===== src/rtl/dpram16_port_arbiter.sv =====
// Arbitrates RAM port B between the CPU data bus (M0) and the debug loader (M1).
// Define DPRAM_ARB_RR_EN for round-robin arbitration instead of fixed M0 priority with starvation escape.
module dpram16_port_arbiter #(
   parameter int DATA   = 16,
   parameter int ADDR   = 11,
   parameter int STARVE = 8
) (
   input  logic            clk,
   input  logic            rst_n,
   input  logic            m0_req,
   input  logic            m0_we,
   input  logic [ADDR-1:0] m0_addr,
   input  logic [DATA-1:0] m0_wdata,
   input  logic            m1_req,
   input  logic            m1_we,
   input  logic [ADDR-1:0] m1_addr,
   input  logic [DATA-1:0] m1_wdata,
   input  logic            m1_lock,
   output logic            m0_ack,
   output logic            m1_ack,
   output logic            m0_rvalid,
   output logic            m1_rvalid,
   output logic [DATA-1:0] m0_rdata,
   output logic [DATA-1:0] m1_rdata,
   output logic            b_ce,
   output logic            b_we,
   output logic [ADDR-1:0] b_addr,
   output logic [DATA-1:0] b_write,
   input  logic [DATA-1:0] b_read
);

`ifndef DPRAM_ARB_RR_EN
   localparam logic [7:0] STARVE_C = 8'(STARVE);
   logic [7:0] waitCnt_q, waitCnt_d;
`endif
   logic            lastGrant_q, lastGrant_d;
   logic            locked_q, locked_d;
   logic            rdPendM0_q, rdPendM0_d;
   logic            rdPendM1_q, rdPendM1_d;
   logic [DATA-1:0] rdataM0_q, rdataM1_q;
   logic            m1Wins, gnt0, gnt1;

   // Grants are gated by rst_n so the RAM port goes quiet the instant reset asserts.
   always_comb begin
`ifdef DPRAM_ARB_RR_EN
      m1Wins = locked_q || !lastGrant_q;
`else
      m1Wins = locked_q || (waitCnt_q == STARVE_C);
`endif
      gnt1 = rst_n && m1_req && (!m0_req || m1Wins);
      gnt0 = rst_n && m0_req && !gnt1;
   end

   always_comb begin
      b_ce    = gnt0 || gnt1;
      b_we    = 1'b0;
      b_addr  = '0;
      b_write = '0;
      if (gnt1) begin
         b_we    = m1_we;
         b_addr  = m1_addr;
         b_write = m1_wdata;
      end else if (gnt0) begin
         b_we    = m0_we;
         b_addr  = m0_addr;
         b_write = m0_wdata;
      end
   end

   always_comb begin
      lastGrant_d = lastGrant_q;
      if (gnt1)
         lastGrant_d = 1'b1;
      else if (gnt0)
         lastGrant_d = 1'b0;

      locked_d = locked_q;
      if (gnt1 && m1_lock)
         locked_d = 1'b1;
      else if (!m1_lock || !m1_req)
         locked_d = 1'b0;

`ifndef DPRAM_ARB_RR_EN
      waitCnt_d = waitCnt_q;
      if (!m1_req || gnt1)
         waitCnt_d = '0;
      else if (waitCnt_q != STARVE_C)
         waitCnt_d = waitCnt_q + 8'd1;
`endif

      rdPendM0_d = gnt0 && !m0_we;
      rdPendM1_d = gnt1 && !m1_we;
   end

   always_ff @(posedge clk or negedge rst_n) begin
      if (!rst_n) begin
         lastGrant_q <= 1'b1;
         locked_q    <= 1'b0;
`ifndef DPRAM_ARB_RR_EN
         waitCnt_q   <= '0;
`endif
         rdPendM0_q  <= 1'b0;
         rdPendM1_q  <= 1'b0;
         rdataM0_q   <= '0;
         rdataM1_q   <= '0;
      end else begin
         lastGrant_q <= lastGrant_d;
         locked_q    <= locked_d;
`ifndef DPRAM_ARB_RR_EN
         waitCnt_q   <= waitCnt_d;
`endif
         rdPendM0_q  <= rdPendM0_d;
         rdPendM1_q  <= rdPendM1_d;
         if (rdPendM0_q)
            rdataM0_q <= b_read;
         if (rdPendM1_q)
            rdataM1_q <= b_read;
      end
   end

   // Read data arrives from the RAM the cycle after the ack; otherwise the last value is held.
   assign m0_ack    = gnt0;
   assign m1_ack    = gnt1;
   assign m0_rvalid = rdPendM0_q;
   assign m1_rvalid = rdPendM1_q;
   assign m0_rdata  = rdPendM0_q ? b_read : rdataM0_q;
   assign m1_rdata  = rdPendM1_q ? b_read : rdataM1_q;

endmodule


===== config.mk =====
export PLATFORM = ihp-sg13g2
export DESIGN_NAME = dpram16_port_arbiter
export DESIGN_NICKNAME = d
export VERILOG_FILES = /design/src/rtl/dpram16_port_arbiter.sv
export SDC_FILE = /design/constraint.sdc
export NUM_CORES = 1
export LEC_CHECK = 0
export BUFFER_PORTS_ARGS = -buffer_cell sg13g2_buf_2
export CORE_MARGIN = 20
export CORE_UTILIZATION = 42
export DETAILED_ROUTE_END_ITERATION = 6
export PLACE_DENSITY = 0.86
export RECOVER_POWER = 50
export SYNTH_ARGS = -nofsm -noshare
export SYNTH_HDL_FRONTEND = slang
export SYNTH_SLANG_ARGS = --single-unit

===== constraint.sdc =====
create_clock -name clk -period 1 [get_ports clk]
set_input_delay 0.2 -clock clk [delete_from_list [all_inputs] [get_ports clk]]
set_output_delay 0.2 -clock clk [all_outputs]
set_load 0.05 [all_outputs]

Yosys cells after proc, flatten, opt, wreduce, memory -nomap -nowiden
Cells that the tools add are included.
{"block": "totals", "register_bits": 43, "input_bits": 77, "out_inout_bits": 65, "wordCells": 41}
{"block": "classes", "n_addsub": 1, "n_eq_ne": 2, "n_mux": 12, "reduce_logical": 20}
{"op": "2-to-1 mux 16 bit", "count": 4}
{"op": "2-to-1 mux 11 bit", "count": 2}
{"op": "2-to-1 mux 8 bit", "count": 2}
{"op": "adder 8 x 1 -> 8 bit (second input constant)", "count": 1}
{"op": "== test 8 x 4 -> 1 bit (second input constant)", "count": 1}
{"op": "!= test 8 x 4 -> 1 bit (second input constant)", "count": 1}
{"op": "logical AND 1 bit", "count": 7}
{"op": "zero test 1 bit", "count": 6}
{"op": "logical OR 1 bit", "count": 5}
{"op": "2-to-1 mux 1 bit", "count": 4}
{"op": "nonzero test 2 bit", "count": 2}

Longest topological paths before layout
Gate-level depths: netlist of the first run.
{"block": "logic_depth", "depth_word": 8, "ltp_mapped": 6, "depth_no_buf": 4}

Least setup slack after synthesis of the first run
OpenSTA, ideal clock, no wires.
{"block": "synth_path", "path_type": "flip-flop to output port", "startpoint": "reg rdPendM1_q (netlist: m1_rvalid)", "endpoint": "out m1_rdata[10]", "arrival_time_ps": 1025, "required_ps": 800, "slack_ps": -225, "path_stages_with_launch": 4, "n_path_buf": 2, "path_cell_list": "dfrbpq_1 > buf_2 > buf_1 > mux2_1"}
{"block": "synth_via", "elab_chain_len": 1}
{"item": "start: declaration", "line": "39", "text": "logic rdPendM1_q, rdPendM1_d;"}
{"item": "start signal: assignment", "line": "113", "text": "rdPendM1_q <= rdPendM1_d;"}
{"item": "2-to-1 mux 16 bit", "line": "127", "text": "assign m1_rdata = rdPendM1_q ? b_read : rdataM1_q;"}
{"item": "end: declaration", "line": "24", "text": "output logic [DATA-1:0] m1_rdata,"}
No other way between the ends.

Worst setup path in the final report of the first run
{"block": "layout_path", "startpoint": "reg waitCnt_q[0]", "endpoint": "out b_write[14]"}
{"block": "layout_via", "elab_chain_len": 8}
{"item": "start: declaration", "line": "34", "text": "logic [7:0] waitCnt_q, waitCnt_d;"}
{"item": "start signal: assignment", "line": "110", "text": "waitCnt_q <= waitCnt_d;"}
{"item": "== test 8 x 4 -> 1 bit *", "line": "48", "text": "m1Wins = locked_q || (waitCnt_q == STARVE_C);"}
{"item": "logical OR 1 bit *", "line": "48"}
{"item": "logical OR 1 bit *", "line": "50", "text": "gnt1 = rst_n && m1_req && (!m0_req || m1Wins);"}
{"item": "logical AND 1 bit *", "line": "50"}
{"item": "zero test 1 bit", "line": "51", "text": "gnt0 = rst_n && m0_req && !gnt1;"}
{"item": "logical AND 1 bit", "line": "51"}
{"item": "2-to-1 mux 16 bit", "line": "63", "text": "end else if (gnt0) begin"}
{"item": "2-to-1 mux 16 bit *", "line": "59", "text": "if (gnt1) begin"}
{"item": "end: declaration", "line": "28", "text": "output logic [DATA-1:0] b_write,"}
Every way passes the cells marked *; elsewhere a longest branch is shown, timed or not.

==> impl_metrics.toml, run 1 <==
[run_status]
status = "complete, but fails checks"
violations = "negative setup slack"

[setup_path]
crit_path_max_fanout = 8
critPathArrivalTime_ps = 1290
setup.worst_path.end = "b_write[14]"
crit_required_ps = 800
reg2reg_slack_ps = -190
critical_path_class = "flip-flop to primary output"
crit_path_start_kind = "flip-flop"
crit_path_start = "waitCnt_q[0]"
rr_worst_depth = 8
rr_startpoint = "waitCnt_q[0]"
reg2reg_to = "waitCnt_q[2]"
worst_setup_path_end_kind = "primary output"

[floorplan]
row_count = 25
die-height_um = 140
coreArea_mm2 = 0.00943
ioPinCount = 142
taps = 0
die-area_mm2 = 0.0196
start_util_pct = 44.7
die_w_um = 140

[power]
finalPower_mw = 6.03
vdd_drop_max_v = 0.0151
cellLeakagePower_nw = 218
p_per_area_mw_per_mm2 = 801

[detailed_routing]
avgViaCountPerCell = 5.71
drt_wl_total_mm = 15.4
wl_per_cell_um = 33.5
drt_iter0_drc = 196
vias = 2622
postRouteAntennaNets = 0
first_pass_iters = 4
route.detailed.drc = 0

[worst_hold_path]
worstHoldPathType = "input port to flip-flop"

[synth]
netlist_top_cells_count = "43 x dfrbpq_1, 33 x nand2_1, 32 x mux2_1"
syn_inst = 221
synth_top_cell_by_area = "dfrbpq_1"
synthFlopType = "dfrbpq_1"
synth.distinct_cells = 26
seq_area_frac_synth_pct = 50.0
synth.top_cell.area_share_pct = 50.0
synth_area_mm2 = 0.00421
yosysMostFrequentCell = "dfrbpq_1"
yosys_warnings = 1
synthTopCellsByArea = "dfrbpq_1 50%, mux2_1 14%, a21o_1 8.7%, nand2_1 5.7%, a21oi_1 3.9%"
syn_nets = 298
ys_ff_latch = 43
avgSynthCellArea_um2 = 19.1

[global_routing]
grt_pass1_wl_mm = 21.3
grt_max_degree = 9
antenna_found_initial = 0
grt_pass1_vias = 2647
overflow = 0
grtUsageTotal_pct = 10.2

[cells_and_area]
final_area_mm2 = 0.00753
final_nets = 531
num-fill-cells = 327
antennaDiodeCount = 0
area.growth.synth_to_final_pct = 78.7
drive_gt1_share_pct = 54.5
utilization_pct = 79.8
finalNonFillerCells = 459

[timing]
fin_crit_sh_pct = 149
slew-limit-headroom_pct = 89.9
hold_viol_final = 0
fin_hold_ws_ps = 100
drv_slew = 0
rsz0062_at_grt = "yes"
fmax_mhz = 672
drv_fanout = 0
setup_total_negative_slack_ps = -22790
finalSetupViolations = 78
worst_pin_slew_ps = 252
fin_crit_ps = 1490
setup_ws_ps = -487
fin_skew_ps = 10.1

[clock_network]
cts_hold_buf = 0
cts_tree = "built"
cts.sinks = 43
clk_pin_slew_ps = 50
clk_latency_ps = 230
clock-root-buffer = "buf_4"
cts-htree-levels = 3
numCtsBuffers = 9
cts_max_path_buffers = 2

[placement]
portBuffers = 141
placed_area_mm2 = 0.00601
place_inst = 401
hpwl_mm = 10.0
place.gp.congestion = 0.635
dp_slack_ps = -288

[run]
drv_cap = 0
-- per-layer routing --
metal   vias up  track usage [%]  wire length (um)
Metal1     1269                -                 -
Metal2     1257             26.9              8340
Metal3       96             15.1              6420
Metal4        0            0.549               621
Metal5        -                0                 0
-- how the worst min path moves through the flow --
stage,start,to,slack [ps],depth (start not counted)
after floorplan,m0_we,m0_rvalid,250,1
final,m0_we,m0_rvalid,100,2
after detailed placement,rdataM0_q[15],rdataM0_q[15],310,1
after CTS,m1_we,m1_rvalid,90,2
after global placement,rdataM1_q[14],rdataM1_q[14],310,1
after global routing,m1_we,m1_rvalid,80,2
-- cells by family after synthesis --
group	Yosys count	synth area share (%)
AOI/OAI and AO/OA	61	17.1
xor gates and xnor gates	7	2.41
buffers and inverters	21	5.60
DFF	43	50.0
muxes	32	13.8
and+or+nand+nor	57	11.1
-- report_power, final --
part           switching (mW)  internal [mW]  total, mW
clock network           0.426          0.369      0.795
logic                    1.24           1.22       2.46
registers              0.0821           2.69       2.77
-- what timing repair did --
action / 4_1_cts / 5_1_grt
pin swaps: 9 / 0
setup buffers: 26 / 16
resized for setup: 157 / 10
cloned: 0 / 0
setup endpoints to repair: 75 / 73
-- cell type report --
type / instances / area [um^2] / area share (%)
clock buffers: 11 / 145 / 1.93
clock inverters: 5 / 27.2 / 0.361
inverters: 4 / 27.2 / 0.361
multi-input cells: 157 / 2040 / 27.1
flip-flops and latches: 43 / 2110 / 28.0
repair buffers: 239 / 3180 / 42.3
-- cells in the final DEF (no fill, tap or decap), types with 8 or more instances in the layout --
cell type,instances
buf_8,71
buf_1,80
mux2_2,19
nor2_2,8
mux2_1,13
inv_1,8
a21o_2,28
buf_2,84
a21oi_1,9
a21oi_2,20
buf_4,12
nand2_1,33
dfrbpq_1,41
-- sequential cells by signal, summed over array words and instances, names as in the netlist --
signal and count:
locked_q 1, m0_rvalid 1, m1_rvalid 1, rdataM0_q 16
rdataM1_q 16, waitCnt_q 8
-- worst max-delay path, stage by stage (launching register included) --
cell,delay (ps)
dfrbpq_2,200
nor4_2,160
buf_1,100
nand3_1,100
buf_4,140
buf_8,90
a21oi_1,80
a21o_2,100
buf_8,90
(Power assumes the default switching activity.)
==> run 2: changes to the inputs <==
--- a/config.mk
+++ b/config.mk
@@ -10,7 +10,7 @@
 export CORE_UTILIZATION = 42
 export DETAILED_ROUTE_END_ITERATION = 6
 export PLACE_DENSITY = 0.86
-export RECOVER_POWER = 50
+export RECOVER_POWER = 25
 export SYNTH_ARGS = -nofsm -noshare
 export SYNTH_HDL_FRONTEND = slang
 export SYNTH_SLANG_ARGS = --single-unit
==> run 2 against run 1 <==
  * The run still ends with negative setup slack unresolved
  * Largest power group unchanged
  * Non-clock buffer count unchanged
  * Highest routed layer unchanged
  * Count of clock-buffer cells in the layout unchanged
  * Critical path depth unchanged
  * Critical path type unchanged
  * Sequential share of layout area decreased by 0.14 points
==> impl_metrics.toml, run 2 (synthesized netlist as in run 1, its figures left out) <==
[setup_path]
worst_setup_path_end_kind = "primary output"
critPathArrivalTime_ps = 1290
critical_path_class = "flip-flop to primary output"
rr_startpoint = "waitCnt_q[0]"
crit_path_max_fanout = 8
crit_path_start_kind = "flip-flop"
crit_required_ps = 800
crit_path_start = "waitCnt_q[0]"

[power]
cellLeakagePower_nw = 217
finalPower_mw = 6.04
vdd_drop_max_v = 0.0152
p_per_area_mw_per_mm2 = 799

[timing]
drv_fanout = 0
rsz0062_at_grt = "yes"
fin_skew_ps = 10.5
fin_crit_sh_pct = 149
setup_total_negative_slack_ps = -22450
worst_pin_slew_ps = 253
fin_hold_ws_ps = 100
drv_slew = 0
fmax_mhz = 672
setup_ws_ps = -487
hold_viol_final = 0
slew-limit-headroom_pct = 89.9
fin_crit_ps = 1490
finalSetupViolations = 77

[floorplan]
die_w_um = 140
row_count = 25
coreArea_mm2 = 0.00943
die-area_mm2 = 0.0196
die-height_um = 140
start_util_pct = 44.7
taps = 0
ioPinCount = 142

[detailed_routing]
wl_per_cell_um = 33.5
vias = 2617
postRouteAntennaNets = 0
drt_iter0_drc = 203
first_pass_iters = 4
drt_wl_total_mm = 15.4
avgViaCountPerCell = 5.70
route.detailed.drc = 0

[cells_and_area]
multi_input_area_mm2 = 0.00204
mostFrequentLayoutCell = "buf_2"
drive_gt1_share_pct = 55.6
antennaDiodeCount = 0
finalNonFillerCells = 459
ff_latch_area_mm2 = 0.00211
largest_registers = "rdataM0_q (16), rdataM1_q (16), waitCnt_q (8)"
area.growth.synth_to_final_pct = 79.6
final_cell_mix = "84 x buf_2, 78 x buf_1, 73 x buf_8, 41 x dfrbpq_1, 33 x nand2_1"
final_nets = 531
utilization_pct = 80.2
num-fill-cells = 321

[clock_network]
cts_hold_buf = 0
numCtsBuffers = 9
clk_pin_slew_ps = 50
cts.sinks = 43
cts_tree = "built"
clk_latency_ps = 230
cts_max_path_buffers = 2
clock-root-buffer = "buf_4"
cts-htree-levels = 3

[run_status]
status = "complete, but fails checks"
violations = "negative setup slack"

[worst_hold_path]
worstHoldStart = "m0_we"
worstHoldPathType = "input port to flip-flop"

[global_routing]
grt_max_degree = 9
overflow = 0
grt_pass1_vias = 2647
grt_pass1_wl_mm = 21.3
grtUsageTotal_pct = 10.2
antenna_found_initial = 0

[placement]
place_inst = 401
portBuffers = 141
place.gp.congestion = 0.635
hpwl_mm = 10.0

[run]
drv_cap = 0
## run 2: cell types whose count changed in the layout (fill, tap and decap cells not counted)
cell and delta:
mux2_1 -3, mux2_2 +3, buf_1 -2, buf_8 +2
## run 2: what timing repair did
| item | in CTS | in global routing |
|---|---|---|
| setup buffers | 26 | 16 |
| gates resized for setup | 157 | 10 |
| pin swaps | 9 | 0 |
| endpoints found under the setup margin | 75 | 73 |
| gates cloned | 0 | 0 |
| hold endpoints to repair | 0 | 0 |
## run 2: critical path: stages (launching register included)
cell and delay [ps]:
dfrbpq_2 200, nor4_2 160, buf_1 100, nand3_1 100
buf_4 140, buf_8 90, a21oi_1 80, a21o_2 100
buf_8 90
## run 2: path summary, 6_finish.rpt
path                                endpoint  slack (ps)  cells after the start
worst max-delay path             b_write[14]        -490                      8
max in group asynchronous       rdataM0_q[5]          20                      5
min in group asynchronous       waitCnt_q[6]         440                      3
worst min-delay path               m0_rvalid         100                      2
worst max register to register  waitCnt_q[2]        -190                      8
worst min register to register  rdataM0_q[5]         350                      1
## run 2: layout make-up
class | instances | share of cell area, %
repair buffers | 239 | 42.5
flip-flops and latches | 43 | 27.9
multi-input cells | 157 | 27.0
inverters | 4 | 0.360
clock inverters | 5 | 0.360
clock buffers | 11 | 1.92
## run 2: power breakdown
part / switching (mW) / internal (mW) / total [mW]
Clock: 0.425 / 0.369 / 0.794
Combinational: 1.25 / 1.23 / 2.48
Sequential: 0.0831 / 2.69 / 2.77
Total: 1.75 / 4.29 / 6.04
## run 2: stage by stage
stage                     cell area (um^2)  worst slack, ps
final                                 7570             -487
after global routing                  7570             -568
after CTS                             7480             -493
after detailed placement              6010             -288
after global placement                6010             -245
after floorplan                       4350             -127
## run 2: layer usage
layer	share of wire (%)	wire length, um	GRT usage (%)
Metal4	4.3	658	0.549
Metal5	0	0	0
Metal3	42	6410	15.1
Metal2	54	8310	26.9
==> run 3: changes to the inputs <==
--- a/config.mk
+++ b/config.mk
@@ -11,6 +11,7 @@
 export DETAILED_ROUTE_END_ITERATION = 6
 export PLACE_DENSITY = 0.86
 export RECOVER_POWER = 25
+export REMOVE_ABC_BUFFERS = 1
 export SYNTH_ARGS = -nofsm -noshare
 export SYNTH_HDL_FRONTEND = slang
 export SYNTH_SLANG_ARGS = --single-unit
==> run 3 against run 2 <==
  * Clock skew is 1.8 ps lower
  * The flow still finishes with violations (negative setup slack)
  * Register-to-register slack is essentially flat
  * Core utilization down 1.1 points
  * Critical path depth did not move
  * Routed wire length fell by 0.11%
  * Critical path type unchanged
  * Maximum frequency is 1.9% lower
  * Via count up 2.6%
  * Worst hold slack improved by 0.88 ps
==> impl_metrics.toml, run 3 (synthesized netlist as in run 1, its figures left out) <==
[global_routing]
grt_pass1_vias = 2650
grt_max_degree = 9
antenna_found_initial = 0
grtUsageTotal_pct = 9.60
overflow = 0
grt_pass1_wl_mm = 20.2

[floorplan]
row_count = 25
die-height_um = 140
taps = 0
ioPinCount = 142
start_util_pct = 44.7
coreArea_mm2 = 0.00943
die-area_mm2 = 0.0196
die_w_um = 140

[setup_path]
worst_setup_path_end_kind = "primary output"
reg2reg_to = "locked_q"
crit_path_start_kind = "flip-flop"
crit_path_start = "waitCnt_q[0]"
rr_worst_depth = 8
crit_path_max_fanout = 7
crit_required_ps = 800
critical_path_class = "flip-flop to primary output"
rr_startpoint = "waitCnt_q[0]"
reg2reg_slack_ps = -200
critPathArrivalTime_ps = 1320

[timing]
setup_ws_ps = -516
drv_fanout = 0
rsz0062_at_grt = "yes"
fin_hold_ws_ps = 101
hold_viol_final = 0
fin_crit_ps = 1520
drv_slew = 0
setup_total_negative_slack_ps = -21000
finalSetupViolations = 75
fin_crit_sh_pct = 152
slew-limit-headroom_pct = 89.4
fin_skew_ps = 8.77
fmax_mhz = 660
worst_pin_slew_ps = 266

[cells_and_area]
final_cell_mix = "89 x buf_2, 72 x buf_1, 65 x buf_8, 40 x dfrbpq_1, 33 x nand2_1"
num-fill-cells = 311
antennaDiodeCount = 0
final_nets = 533
area.growth.synth_to_final_pct = 77.2
final_area_mm2 = 0.00746
multi_input_area_mm2 = 0.00197
mostFrequentLayoutCell = "buf_2"
drive_gt1_share_pct = 47.3
largest_registers = "rdataM0_q (16), rdataM1_q (16), waitCnt_q (8)"
ff_latch_area_mm2 = 0.00211
utilization_pct = 79.1

[detailed_routing]
wl_metal2_mm = 7.58
top_layer = "Metal4"
avgViaCountPerCell = 5.85
first_pass_iters = 4
postRouteAntennaNets = 0
wl_per_cell_um = 33.5
route.detailed.drc = 0
drt_wl_total_mm = 15.4
drt_iter0_drc = 194
wl_metal3_mm = 7.00
routed-wl-metal4_um = 783
vias = 2686

[clock_network]
cts-htree-levels = 3
clk_latency_ps = 220
cts_hold_buf = 0
numCtsBuffers = 9
cts_max_path_buffers = 2
clock-root-buffer = "buf_4"
cts.sinks = 43
cts_tree = "built"
clk_pin_slew_ps = 50

[placement]
portBuffers = 141
hpwl_mm = 9.51
placed_area_mm2 = 0.00584
place.gp.congestion = 0.643

[worst_hold_path]
worstHoldStart = "m0_we"
min_path_cells = 2
hold_path_end = "m0_rvalid"
worstHoldPathType = "input port to flip-flop"

[run_status]
status = "complete, but fails checks"
violations = "negative setup slack"

[power]
vdd_drop_max_v = 0.00837
cellLeakagePower_nw = 223
p_per_area_mw_per_mm2 = 786

[run]
drv_cap = 0
[run 3: layout make-up]
type                       instances  area share, %
clock buffer                       9           1.75
timing repair buffer             241           42.9
multi-input combinational        157           26.3
sequential                        43           28.3
inverter                           4          0.316
clock inverter                     5          0.365
[run 3: layer usage]
| layer | up-vias | global-route usage, % |
|---|---|---|
| Metal5 | - | 0 |
| Metal4 | 0 | 0.597 |
| Metal3 | 121 | 15.5 |
| Metal1 | 1270 | - |
| Metal2 | 1295 | 23.4 |
[run 3: metrics by stage]
| step | setup WS (ps) | cells | total power [mW] |
|---|---|---|---|
| floorplan | -1010 | 204 | 3.73 |
| global placement | -237 | 397 | 4.30 |
| detailed placement | -276 | 397 | 4.33 |
| CTS | -492 | 441 | 5.61 |
| global route | -593 | 459 | 6.02 |
| finish | -516 | 459 | 5.86 |
[run 3: power breakdown]
group / internal (mW) / switching [mW] / total [mW]
clock network: 0.347 / 0.420 / 0.767
logic: 1.12 / 1.22 / 2.33
registers: 2.69 / 0.0737 / 2.76
total: 4.15 / 1.71 / 5.86
[run 3: worst max path at each step]
stage,endpoint,slack [ps],cells past startpoint
after floorplan,b_addr[0],-1010,4
after global placement,b_write[8],-240,7
after detailed placement,b_write[8],-280,7
after CTS,b_write[8],-490,7
after global routing,b_write[2],-590,8
final,b_write[4],-520,8
[run 3: worst max-delay path: stages, from the launching register on]
cell,delay [ps]
dfrbpq_2,200
nor4_2,170
buf_1,100
nand3_1,100
buf_8,130
buf_8,90
a21oi_1,80
a21o_1,120
buf_8,100
[run 3: timing repair]
item | in CTS | in global routing
endpoints found under the hold margin | 0 | 0
endpoints found under the setup margin | 75 | 80
gates resized for setup | 132 | 44
setup buffers | 30 | 18
pin swaps | 30 | 6
